**src/rtl/tank_addr_latch_r1_up.sv**
```systemverilog
`default_nettype none
// +----------------------------------------------------------------------------+
// | Module   : tank_addr_latch_r1_up                                           |
// | Purpose  : Serial order-word capture of f7/f8 into dual-rail pairs for the  |
// |            r1 upper-bank tank decoder, plus one-minor-cycle t_in/t_out.     |
// | Option   : TANK_R1_UP_BANK_QUALIFY_EN adds a bank-select check + bank_miss. |
// | Revision : 1.0  initial release                                            |
// +----------------------------------------------------------------------------+
module tank_addr_latch_r1_up #(
  parameter int DIGITS = 18,
  parameter int F7_POS = 7,
  parameter int F8_POS = 8
`ifdef TANK_R1_UP_BANK_QUALIFY_EN
  ,
  parameter int   BANK_POS   = 9,
  parameter logic BANK_VALUE = 1'b1
`endif
) (
  input  logic clk,
  input  logic rst_n,
  input  logic dp_sync,
  input  logic order_bit,
  input  logic start,
  input  logic dir,
  output logic r1_up_f7_pos,
  output logic r1_up_f7_neg,
  output logic r1_up_f8_pos,
  output logic r1_up_f8_neg,
  output logic r1_up_t_in,
  output logic r1_up_t_out,
  output logic busy,
  output logic done,
  output logic sync_err
`ifdef TANK_R1_UP_BANK_QUALIFY_EN
  ,
  output logic bank_miss
`endif
);

  localparam int              CW     = (DIGITS > 1) ? $clog2(DIGITS) : 1;
  localparam logic [CW-1:0]   C_LAST = CW'(DIGITS - 1);
  localparam logic [CW-1:0]   C_F7   = CW'(F7_POS);
  localparam logic [CW-1:0]   C_F8   = CW'(F8_POS);

  typedef enum logic [2:0] {
    S_IDLE    = 3'd0,
    S_ARM     = 3'd1,
    S_CAPTURE = 3'd2,
    S_WAIT    = 3'd3,
    S_XFER    = 3'd4,
    S_DONE    = 3'd5
  } state_t;

  state_t        state_q, state_d;
  logic [CW-1:0] dcnt_q, dcnt_d;
  logic [CW-1:0] xcnt_q, xcnt_d;
  logic [CW-1:0] w_dpos;
  logic          f7_q, f7_d, f8_q, f8_d, dir_q, dir_d;
  logic          w_sample, w_resync, w_sync_err, w_rails, w_xfer;
  logic          f7_pos_q, f7_neg_q, f8_pos_q, f8_neg_q;
  logic          t_in_q, t_out_q, busy_q, done_q, sync_err_q;
`ifdef TANK_R1_UP_BANK_QUALIFY_EN
  localparam logic [CW-1:0]   C_BANK = CW'(BANK_POS);
  logic          bank_q, bank_d, miss_q, w_bank_miss;
`endif

  always_comb begin
    // w_dpos is the digit position of the current cycle; dp_sync forces it to 0.
    w_dpos     = dp_sync ? '0 : dcnt_q;
    dcnt_d     = (w_dpos == C_LAST) ? '0 : w_dpos + 1'b1;
    w_resync   = dp_sync && (dcnt_q != '0);
    state_d    = state_q;
    xcnt_d     = xcnt_q;
    dir_d      = dir_q;
    w_sample   = 1'b0;
    w_sync_err = 1'b0;
    case (state_q)
      S_IDLE: begin
        if (start) begin
          dir_d   = dir;
          state_d = S_ARM;
        end
      end
      S_ARM: begin
        if (dp_sync) begin
          w_sample = 1'b1;
          state_d  = S_CAPTURE;
        end
      end
      S_CAPTURE: begin
        if (w_resync) begin
          w_sync_err = 1'b1;
          state_d    = S_IDLE;
        end else begin
          w_sample = 1'b1;
          if (w_dpos == C_LAST) state_d = S_WAIT;
        end
      end
      S_WAIT: begin
        if (dp_sync) begin
          xcnt_d  = '0;
          state_d = S_XFER;
        end
      end
      S_XFER: begin
        if (xcnt_q == C_LAST) state_d = S_DONE;
        else                  xcnt_d  = xcnt_q + 1'b1;
      end
      S_DONE:  state_d = S_IDLE;
      default: state_d = S_IDLE;
    endcase

    f7_d = (w_sample && (w_dpos == C_F7)) ? order_bit : f7_q;
    f8_d = (w_sample && (w_dpos == C_F8)) ? order_bit : f8_q;

`ifdef TANK_R1_UP_BANK_QUALIFY_EN
    bank_d      = (w_sample && (w_dpos == C_BANK)) ? order_bit : bank_q;
    w_bank_miss = 1'b0;
    if ((state_q == S_CAPTURE) && (state_d == S_WAIT) && (bank_d != BANK_VALUE)) begin
      w_bank_miss = 1'b1;
      state_d     = S_IDLE;
    end
`endif

    w_rails = (state_d == S_WAIT) || (state_d == S_XFER);
    w_xfer  = (state_d == S_XFER);
  end

  // Outputs are registered from the next state so rails and gates change together.
  always_ff @(posedge clk or negedge rst_n) begin
    if (!rst_n) begin
      state_q    <= S_IDLE;
      dcnt_q     <= '0;
      xcnt_q     <= '0;
      f7_q       <= 1'b0;
      f8_q       <= 1'b0;
      dir_q      <= 1'b0;
      f7_pos_q   <= 1'b0;
      f7_neg_q   <= 1'b0;
      f8_pos_q   <= 1'b0;
      f8_neg_q   <= 1'b0;
      t_in_q     <= 1'b0;
      t_out_q    <= 1'b0;
      busy_q     <= 1'b0;
      done_q     <= 1'b0;
      sync_err_q <= 1'b0;
`ifdef TANK_R1_UP_BANK_QUALIFY_EN
      bank_q     <= 1'b0;
      miss_q     <= 1'b0;
`endif
    end else begin
      state_q    <= state_d;
      dcnt_q     <= dcnt_d;
      xcnt_q     <= xcnt_d;
      f7_q       <= f7_d;
      f8_q       <= f8_d;
      dir_q      <= dir_d;
      f7_pos_q   <= w_rails &  f7_d;
      f7_neg_q   <= w_rails & ~f7_d;
      f8_pos_q   <= w_rails &  f8_d;
      f8_neg_q   <= w_rails & ~f8_d;
      t_in_q     <= w_xfer &  dir_d;
      t_out_q    <= w_xfer & ~dir_d;
      busy_q     <= (state_d != S_IDLE);
      done_q     <= (state_d == S_DONE);
      sync_err_q <= w_sync_err;
`ifdef TANK_R1_UP_BANK_QUALIFY_EN
      bank_q     <= bank_d;
      miss_q     <= w_bank_miss;
`endif
    end
  end

  assign r1_up_f7_pos = f7_pos_q;
  assign r1_up_f7_neg = f7_neg_q;
  assign r1_up_f8_pos = f8_pos_q;
  assign r1_up_f8_neg = f8_neg_q;
  assign r1_up_t_in   = t_in_q;
  assign r1_up_t_out  = t_out_q;
  assign busy         = busy_q;
  assign done         = done_q;
  assign sync_err     = sync_err_q;
`ifdef TANK_R1_UP_BANK_QUALIFY_EN
  assign bank_miss    = miss_q;
`endif

endmodule
`default_nettype wire
```
**config.mk**
```make
export PLATFORM = ihp-sg13g2
export DESIGN_NAME = tank_addr_latch_r1_up
export DESIGN_NICKNAME = d
export VERILOG_FILES = /design/src/rtl/tank_addr_latch_r1_up.sv
export SDC_FILE = /design/constraint.sdc
export NUM_CORES = 1
export LEC_CHECK = 0
export BUFFER_PORTS_ARGS = -buffer_cell sg13g2_buf_4
export CAP_MARGIN = 10
export CORE_AREA = 17 17 80 83
export DETAILED_ROUTE_END_ITERATION = 16
export DIE_AREA = 0 0 97 100
export GPL_TIMING_DRIVEN = 0
export MAX_ROUTING_LAYER = Metal4
export PLACE_DENSITY = 0.75
export SYNTH_ARGS = -nofsm -noshare
export SYNTH_HDL_FRONTEND = slang
export SYNTH_SLANG_ARGS = --single-unit
```
**constraint.sdc**
```tcl
create_clock -name clk -period 3.5 [get_ports clk]
set_clock_uncertainty 0.05 [all_clocks]
set_input_delay 0.875 -clock clk [delete_from_list [all_inputs] [get_ports clk]]
set_output_delay 0.875 -clock clk [all_outputs]
set_load 0.01 [all_outputs]
```
==> results of run 1 <==
## cell usage in the layout, fill, tap and decap left out, drive strengths merged
master and n:
buf 28, dfrbpq 25, inv 10, nor2 10
nand2 8, nand2b 7, nor3 6, nand3 6
a21oi 5, a21o 5, mux2 5, o21ai 4
nor4 4, nor2b 4, xnor2 3, and2 2
nand4 2, or2 2, or4 1, a221oi 1
or3 1, and3 1
## power breakdown
part           total, mW  internal, mW  switching, mW
clock             0.0892        0.0312         0.0578
combinational      0.181        0.0932         0.0877
sequential         0.496         0.467         0.0287
## worst register-to-register path: cells and delay by family (launching register included)
family | cells | stage delay, ps
AOI/OAI and AO/OA | 1 | 260
DFF | 1 | 210
muxes | 1 | 160
and+or+nand+nor | 3 | 410
buffers and inverters | 2 | 220
## Yosys cell counts, drive strengths merged, types with 3 or more instances
master	n
a21o	5
a21oi	5
buf	3
dfrbpq	25
inv	7
mux2	5
nand2	8
nand2b	7
nand3	6
nor2	10
nor2b	4
nor3	6
nor4	4
o21ai	4
xnor2	3
## logic make-up (layout without fill, tap and decap cells)
logic type | Yosys count | after routing | synth area share, %
compound gates | 15 | 15 | 7.53
simple gates | 54 | 54 | 24.6
xor+xnor | 3 | 3 | 2.05
buf+inv | 10 | 38 | 3.68
mux | 5 | 5 | 4.37
flops | 25 | 25 | 57.8
## worst max-delay path by stage
stage / start / endpoint / slack (ps) / cells after the start
final: dp_sync / r1_up_f8_pos / 1660 / 7
after global routing: dp_sync / r1_up_f8_pos / 1610 / 7
after CTS: dp_sync / r1_up_f8_pos / 1690 / 7
after detailed placement: dp_sync / r1_up_f8_pos / 1470 / 7
after global placement: dp_sync / xcnt_q[0] / 1580 / 6
after floorplan: dp_sync / r1_up_f7_pos / 1740 / 5
## final cells by class
cell class	instances	area [um2]
Clock inverter	3	16.3
Clock buffer	5	45.4
Fill cell	180	1350
Sequential cell	25	1220
Timing Repair Buffer	20	247
Buffer	3	39.9
Multi-Input combinational cell	77	816
Inverter	7	38.1
## through the flow
stage               util [%]  power (mW)
floorplan                  -       0.623
global placement        61.5       0.675
detailed placement      62.7       0.686
CTS                     64.3       0.771
global route            64.3       0.805
finish                  64.3       0.766
## per-layer routing
| layer | GRT usage (%) | wire [um] | vias up |
|---|---|---|---|
| Metal1 | - | - | 457 |
| Metal2 | 14.1 | 1770 | 353 |
| Metal4 | 0 | 51 | 0 |
| Metal5 | - | 0 | - |
| Metal3 | 7.63 | 1390 | 14 |
==> metrics.csv, run 1 <==
stage,metric,value,unit
worst_hold_path,whs_path_depth,1,
yosys,synthCells,112,
critical_path,setup.worst_path.end_class,flip-flop,
sta,fin_setup_tns,0,ps
power,cellLeakagePower,100,nW
place,detailedPlacementHpwl,2490,um
floorplanning,die_area,9700,um2
critical_path,r2r_end,xcnt_q[0],
sta,drv_fanout,0,
worst_hold_path,min_delay_path_class,reg -> reg,
route,drc,0,
sta,max_slew_headroom,84.6,%
sta,final-setup-viol-count,0,
place,port_buffers,14,
global_routing,grt_max_degree,9,
route,wirelength,3220,um
yosys,synth_ff_type,sg13g2_dfrbpq_1,
clock_network,postCtsSetupRepairBufs,0,
run_status,outcome,completed,
place,placedCellCount,132,
finish,drive_gt1_share,20.7,%
yosys,post_synth_num_cell_types,29,
floorplanning,chipWidth,97,um
yosys,synth_sequential_area_ratio,57.8,%
route,drt-wirelength-per-cell,23.0,um
finish,layout_top_registers,"dcnt_q x5, xcnt_q x5, state_q x3",
critical_path,setup.reg_to_reg.worst_slack,2080,ps
clock_network,htree_num_levels,2,
critical_path,path_max_fanout,8,
route,routed_via_density,5.89,
global_routing,grt_overflow,0,
yosys,synth_fp_nets,118,
global_routing,grt_pass1_vias,841,
yosys,syn-cell-area,2120,um2
sta,layout_setup_ws,1660,ps
route,via_count,824,
sta,fin_worst_hold_slack,293,ps
finish,final_cell_count_no_fill,140,
critical_path,crit_required,3540,ps
sta,pin_slew_with_the_least_headroom_to_its_limit,385,ps
yosys,synth-warning-count,1,
finish,design_area_final,2430,um2
clock_network,post_cts.resized_instances,0,
power,peakVddDrop,3140,uV
critical_path,worst_path_max_delay_cell,sg13g2_nor4_1,
yosys,top_cell_type_s_share_of_synthesized_area,57.8,%
critical_path,timing.critical_path.cells,"buf_4, buf_2, buf_1, nor4_1, nand3_1, mux2_1, nor2b_2",
route,postRouteAntennaNets,0,
sta,fmaxAchievable,544,MHz
critical_path,reg2reg_depth,7,
flow_run,maxCapViolCount,0,
floorplanning,num_tap_cells,0,
clock_network,numClockSinks,25,
yosys,synth_seq_cells,25,
floorplanning,initial_core_util,56.2,%
critical_path,cp_top_family,simple AND/OR/NAND/NOR gates,
critical_path,r2r-start,state_q[0],
clock_network,cts_inserted_buffers,5,
sta,final-hold-violation-count,0,
critical_path,critPathKind,in -> reg,
yosys,syn_area_per_cell,18.9,um2
clock_network,clock_tree.root_cell,sg13g2_buf_2,
worst_hold_path,whs_endpoint,dcnt_q[0],
global_routing,global_route.usage.total,7.28,%
place,place_worst_setup_slack,1470,ps
critical_path,cpPeakStageDelay,230,ps
sta,rsz0062_at_grt,no,
floorplanning,die_h,100,um
global_routing,wire_length_of_the_first_global_routing_pass,5180,um
clock_network,insertion_delay_to_the_later_sink_of_the_worst_skew_pair,210,ps
global_routing,antenna_violations_before_repair,0,
clock_network,holdBufCountCts,0,
clock_network,cts-root-to-sink-buffers,2,
critical_path,setup.worst_path.start_class,input port,
route,first_iter_violations,51,
yosys,synth_top_cell_by_area,sg13g2_dfrbpq_1,
sta,final.min_clock_period,1840,ps
clock_network,clock_slew_at_reported_path_ffs,70,ps
yosys,yosys-top-cells-area,"sg13g2_dfrbpq_1 (58%), sg13g2_mux2_1 (3.4%), sg13g2_a21o_1 (3.0%)",
worst_hold_path,timing.hold.worst.start,dcnt_q[0],
finish,layout.nets,145,
floorplanning,core-area,3770,um2
sta,timing.final.crit_share,52.5,%
place,placedInstanceArea,2370,um2
critical_path,cp_bufs_invs,3,
floorplanning,io-pin-count,15,
clock_network,tritoncts,built,
route,drt_pre_antenna_iters,5,
power,p_per_area,315,nW/um2
critical_path,worst-endpoint-arrival,1870,ps
floorplanning,placement_rows,16,
finish,num_antenna_cells,0,
finish,area_growth,14.6,%
sta,finalMaxSlewViolations,0,
place,finalWeightedCongestion,0.556,
Note: power is estimated with default switching activity, not from simulation.
==> run 2, diff against run 1 <==
- CORE_AREA: 17 17 80 83 -> not set
- CORE_MARGIN: not set -> 17
- CORE_UTILIZATION: not set -> 51
- DIE_AREA: 0 0 97 100 -> not set
- PLACE_DENSITY: 0.75 -> 0.73
- clock period: 3.5 -> 1.6 ns (I/O delays scaled with it)
==> metrics.csv, run 2 (synthesis gave the netlist of run 1 again) <==
stage,metric,value,unit,change
finish,nFillCells,193,,+7.2%
place,finalWeightedCongestion,0.556,,about the same
floorplanning,core-area,3860,um2,+2.3%
clock_network,postCtsSetupRepairBufs,0,,unchanged
sta,layout_setup_ws,229,ps,-1430 ps
critical_path,setup.worst_path.start_class,input port,,
clock_network,clock_slew_at_reported_path_ffs,70,ps,about the same
clock_network,tritoncts,built,,
finish,num_antenna_cells,0,,unchanged
floorplanning,initial_core_util,54.9,%,-1.3 points
clock_network,insertion_delay_to_the_later_sink_of_the_worst_skew_pair,200,ps,about the same
clock_network,holdBufCountCts,0,,unchanged
place,detailedPlacementHpwl,2300,um,-7.4%
route,via_count,840,,+1.9%
floorplanning,placement_rows,16,,unchanged
global_routing,wire_length_of_the_first_global_routing_pass,5270,um,+1.8%
floorplanning,io-pin-count,15,,unchanged
sta,fmaxAchievable,729,MHz,
worst_hold_path,min_delay_path_class,reg -> reg,,
sta,max_slew_headroom,85.6,%,+0.93 points
critical_path,worst-endpoint-arrival,1400,ps,-470 ps
power,cellLeakagePower,104,nW,+4.3%
critical_path,setup.worst_path.end_class,flip-flop,,
critical_path,crit_required,1630,ps,-1910 ps
finish,drive_gt1_share,20.7,%,unchanged
finish,layout.nets,145,,unchanged
global_routing,antenna_violations_before_repair,0,,unchanged
route,drt-wirelength-per-cell,21.1,um,-8.0%
floorplanning,num_tap_cells,0,,unchanged
finish,most_common_library_cell_in_the_layout_ignoring_fill_and_taps,sg13g2_dfrbpq_1,,
route,drc,0,,unchanged
floorplanning,chipWidth,98.5,um,+1.5%
floorplanning,die_h,98.5,um,-1.5%
route,metal2Wirelength,1490,um,-16%
clock_network,htree_num_levels,2,,unchanged
global_routing,grt_pass1_vias,891,,+5.9%
clock_network,cts-root-to-sink-buffers,2,,unchanged
clock_network,clock_tree.root_cell,sg13g2_buf_2,,
sta,fin_setup_tns,0,ps,unchanged
finish,design_area_final,2430,um2,unchanged
sta,final-setup-viol-count,0,,unchanged
critical_path,cp_top_family,simple AND/OR/NAND/NOR gates,,
route,postRouteAntennaNets,0,,unchanged
place,placedInstanceArea,2370,um2,unchanged
power,p_per_area,687,nW/um2,+120%
sta,timing.final.crit_share,85.7,%,
finish,layout_common_cells,"sg13g2_dfrbpq_1 (25), sg13g2_buf_4 (14), sg13g2_inv_1 (10)",,
route,metal4WireLength,69,um,+35%
critical_path,timing.critical_path.cells,"buf_4, buf_2, buf_1, nor4_1, nand4_1, mux2_1, nor2b_2",,
critical_path,path_max_fanout,8,,unchanged
route,first_iter_violations,67,,+31%
finish,area_growth,14.6,%,unchanged
sta,fin_worst_hold_slack,281,ps,-12.2 ps
sta,drv_fanout,0,,unchanged
global_routing,grt_overflow,0,,unchanged
sta,finalMaxSlewViolations,0,,unchanged
critical_path,cp_bufs_invs,3,,unchanged
power,design_power_total,1.67,mW,+120%
sta,final.min_clock_period,1370,ps,
critical_path,cpPeakStageDelay,230,ps,about the same
route,detailroute.wirelength.metal3,1400,um,+0.93%
floorplanning,die_area,9690,um2,about the same
sta,rsz0062_at_grt,no,,
place,place_worst_setup_slack,0.634,ps,-1470 ps
route,drt_pre_antenna_iters,4,,-1
flow_run,maxCapViolCount,0,,unchanged
power,peakVddDrop,5450,uV,+73%
clock_network,numClockSinks,25,,unchanged
sta,final-hold-violation-count,0,,unchanged
global_routing,grt_max_degree,9,,unchanged
route,routed_via_density,6.00,,+1.9%
critical_path,setup.reg_to_reg.worst_slack,230,ps,-1850 ps
run_status,outcome,completed,,
clock_network,post_cts.resized_instances,0,,unchanged
clock_network,cts_inserted_buffers,5,,unchanged
place,port_buffers,14,,unchanged
critical_path,critPathKind,in -> reg,,
finish,layout_top_registers,"dcnt_q x5, xcnt_q x5, state_q x3",,
sta,pin_slew_with_the_least_headroom_to_its_limit,362,ps,-23.3 ps
route,wirelength,2960,um,-8.0%
critical_path,worst_path_max_delay_cell,sg13g2_nor4_1,,
global_routing,global_route.usage.total,7.10,%,-0.19 points
## run 2: layer usage
layer | global-route usage (%) | part of all wire [%] | up-vias
Metal5 | - | 0 | -
Metal4 | 0 | 2.3 | 0
Metal3 | 8.05 | 47 | 11
Metal2 | 12.9 | 50 | 370
Metal1 | - | - | 459
## run 2: area by class of cell
cell class | count | area, um2 | area share (%)
multi-input cells | 77 | 816 | 33.6
plain buffers | 3 | 39.9 | 1.64
repair buffers | 20 | 247 | 10.2
clock inverters | 3 | 16.3 | 0.673
inverters | 7 | 38.1 | 1.57
flip-flops and latches | 25 | 1220 | 50.4
clock buffers | 5 | 45.4 | 1.87
## run 2: per-stage QoR
stage / utilization, % / cells
after floorplan: - / 112
after global placement: 60.2 / 126
after global routing: 62.9 / 140
after detailed placement: 61.3 / 132
after CTS: 62.9 / 140
final: 62.9 / 140
## run 2: worst paths after layout
check	end	cells after the start	start
hold / removal	dcnt_q[0]	1	dcnt_q[0]
max in group asynchronous	r1_up_t_out	4	rst_n
hold reg to reg	dcnt_q[0]	1	dcnt_q[0]
min in group asynchronous	r1_up_f7_pos	2	rst_n
setup / recovery	r1_up_f7_pos	7	dp_sync
setup reg to reg	xcnt_q[0]	7	state_q[0]
## run 2: power breakdown
part	internal (mW)	switching [mW]	total [mW]
clock network	0.0684	0.124	0.192
logic	0.204	0.188	0.391
registers	1.02	0.0625	1.08
==> run 3, diff against run 2 <==
- PLACE_DENSITY: 0.73 -> not set
- PLACE_DENSITY_LB_ADDON: not set -> 0.15
==> metrics.csv, run 3 (synthesis gave the netlist of run 1 again) <==
stage,metric,value,unit,change
run_status,outcome,completed,,
floorplanning,core-area,3860,um2,unchanged
critical_path,cpPeakStageDelay,270,ps,+40 ps
sta,drv_fanout,0,,unchanged
flow_run,maxCapViolCount,0,,unchanged
global_routing,global_route.usage.total,7.64,%,+0.54 points
finish,drive_gt1_share,20.9,%,+0.15 points
critical_path,timing.critical_path.cells,"buf_8, buf_1, or4_1, nor4_2, a221oi_1, nand2_2, mux2_1",,
floorplanning,io-pin-count,15,,unchanged
finish,num_antenna_cells,0,,unchanged
place,finalWeightedCongestion,0.553,,-0.59%
finish,layout_top_registers,"dcnt_q x5, xcnt_q x5, state_q x3",,
finish,most_common_library_cell_in_the_layout_ignoring_fill_and_taps,sg13g2_dfrbpq_1,,
clock_network,clock_tree.root_cell,sg13g2_buf_2,,
finish,design_area_final,2420,um2,-0.30%
floorplanning,initial_core_util,54.9,%,unchanged
global_routing,grt_max_degree,9,,unchanged
floorplanning,num_tap_cells,0,,unchanged
critical_path,worst_path_max_delay_cell,sg13g2_a221oi_1,,
clock_network,htree_num_levels,2,,unchanged
clock_network,holdBufCountCts,0,,unchanged
global_routing,grt_pass1_vias,897,,+0.67%
global_routing,grt_overflow,0,,unchanged
sta,fin_setup_tns,0,ps,unchanged
clock_network,post_cts.resized_instances,0,,unchanged
floorplanning,placement_rows,16,,unchanged
sta,fin_worst_hold_slack,295,ps,+14.0 ps
finish,final_cell_utilization_of_the_core,62.7,%,-0.19 points
floorplanning,die_area,9690,um2,unchanged
place,place_worst_setup_slack,94.2,ps,+93.6 ps
place,detailedPlacementHpwl,2520,um,+9.3%
worst_hold_path,min_delay_path_class,reg -> reg,,
clock_network,numClockSinks,25,,unchanged
route,wirelength,3340,um,+13%
route,first_iter_violations,103,,+54%
finish,layout.nets,144,,-0.69%
critical_path,critPathKind,reg -> reg,,
floorplanning,die_h,98.5,um,unchanged
global_routing,wire_length_of_the_first_global_routing_pass,5680,um,+7.8%
sta,finalMaxSlewViolations,0,,unchanged
finish,layout_common_cells,"sg13g2_dfrbpq_1 (25), sg13g2_buf_4 (14), sg13g2_inv_1 (10)",,
critical_path,setup.worst_path.end_class,flip-flop,,
critical_path,path_max_fanout,8,,unchanged
global_routing,antenna_violations_before_repair,0,,unchanged
place,port_buffers,14,,unchanged
power,p_per_area,697,nW/um2,+1.5%
sta,final-setup-viol-count,0,,unchanged
sta,timing.final.crit_share,88.0,%,+2.3 points
critical_path,worst-endpoint-arrival,1460,ps,+60 ps
power,peakVddDrop,4620,uV,-15%
clock_network,postCtsSetupRepairBufs,0,,unchanged
place,placedInstanceArea,2360,um2,-0.31%
clock_network,cts_inserted_buffers,5,,unchanged
route,drt_pre_antenna_iters,4,,unchanged
sta,max_slew_headroom,84.1,%,-1.5 points
floorplanning,chipWidth,98.5,um,unchanged
sta,rsz0062_at_grt,no,,
route,drt-wirelength-per-cell,24.1,um,+14%
critical_path,setup.worst_path.start_class,flip-flop,,
route,via_count,887,,+5.6%
route,postRouteAntennaNets,0,,unchanged
power,cellLeakagePower,105,nW,+0.27%
clock_network,cts-root-to-sink-buffers,2,,unchanged
finish,area_growth,14.2,%,
sta,fmaxAchievable,711,MHz,-2.6%
sta,layout_setup_ws,193,ps,-36.2 ps
route,drc,0,,unchanged
clock_network,clock_slew_at_reported_path_ffs,80,ps,about the same
sta,final.min_clock_period,1410,ps,+36.2 ps
clock_network,tritoncts,built,,
critical_path,crit_required,1650,ps,+20 ps
route,routed_via_density,6.38,,+6.4%
clock_network,insertion_delay_to_the_later_sink_of_the_worst_skew_pair,210,ps,about the same
sta,final-hold-violation-count,0,,unchanged
sta,pin_slew_with_the_least_headroom_to_its_limit,399,ps,+37.6 ps
## run 3: cell count changes in the layout (fill, tap and decap cells not counted)
| cell | previous run | this run |
|---|---|---|
| sg13g2_buf_1 | 7 | 6 |
## run 3: cell type report
| cell class | count | area (um2) |
|---|---|---|
| buffer | 3 | 39.9 |
| clock buffer | 5 | 45.4 |
| clock inverter | 3 | 16.3 |
| fill | 188 | 1440 |
| inverter | 7 | 38.1 |
| multi-input combinational | 77 | 816 |
| sequential | 25 | 1220 |
| timing repair buffer | 19 | 240 |
## run 3: power by group
part	internal [mW]	switching (mW)	total (mW)
Combinational	0.204	0.195	0.399
Clock	0.0685	0.133	0.202
Sequential	1.02	0.0658	1.09
Total	1.29	0.394	1.69
## run 3: through the flow
step | power, mW | instances
after global placement | 1.48 | 126
after global routing | 1.78 | 139
after detailed placement | 1.50 | 131
after CTS | 1.69 | 139
final | 1.69 | 139
after floorplan | 1.36 | 112
## run 3: per-layer routing
metal	track usage [%]	wire [um]	up-vias
Metal3	7.51	1390	39
Metal4	0	128	0
Metal1	-	-	453
Metal5	-	0	-
Metal2	15.4	1830	395
## run 3: worst max-delay path, delay by kind of cell, from the launching register on
kind                   cells  cell delay (ps)
AOI/OAI and AO/OA          1              270
buffers and inverters      2              230
DFF                        1              200
muxes                      1              160
and+or+nand+nor            3              400
## run 3: path summary, 6_finish.rpt
check / depth (start not counted) / slack (ps) / endpoint / start
setup / recovery: 7 / 190 / xcnt_q[0] / state_q[0]
hold / removal: 1 / 300 / dcnt_q[0] / dcnt_q[0]
setup reg to reg: 7 / 190 / xcnt_q[0] / state_q[0]
hold reg to reg: 1 / 300 / dcnt_q[0] / dcnt_q[0]
max in group asynchronous: 2 / 880 / xcnt_q[4] / rst_n
min in group asynchronous: 1 / 320 / state_q[2] / rst_n
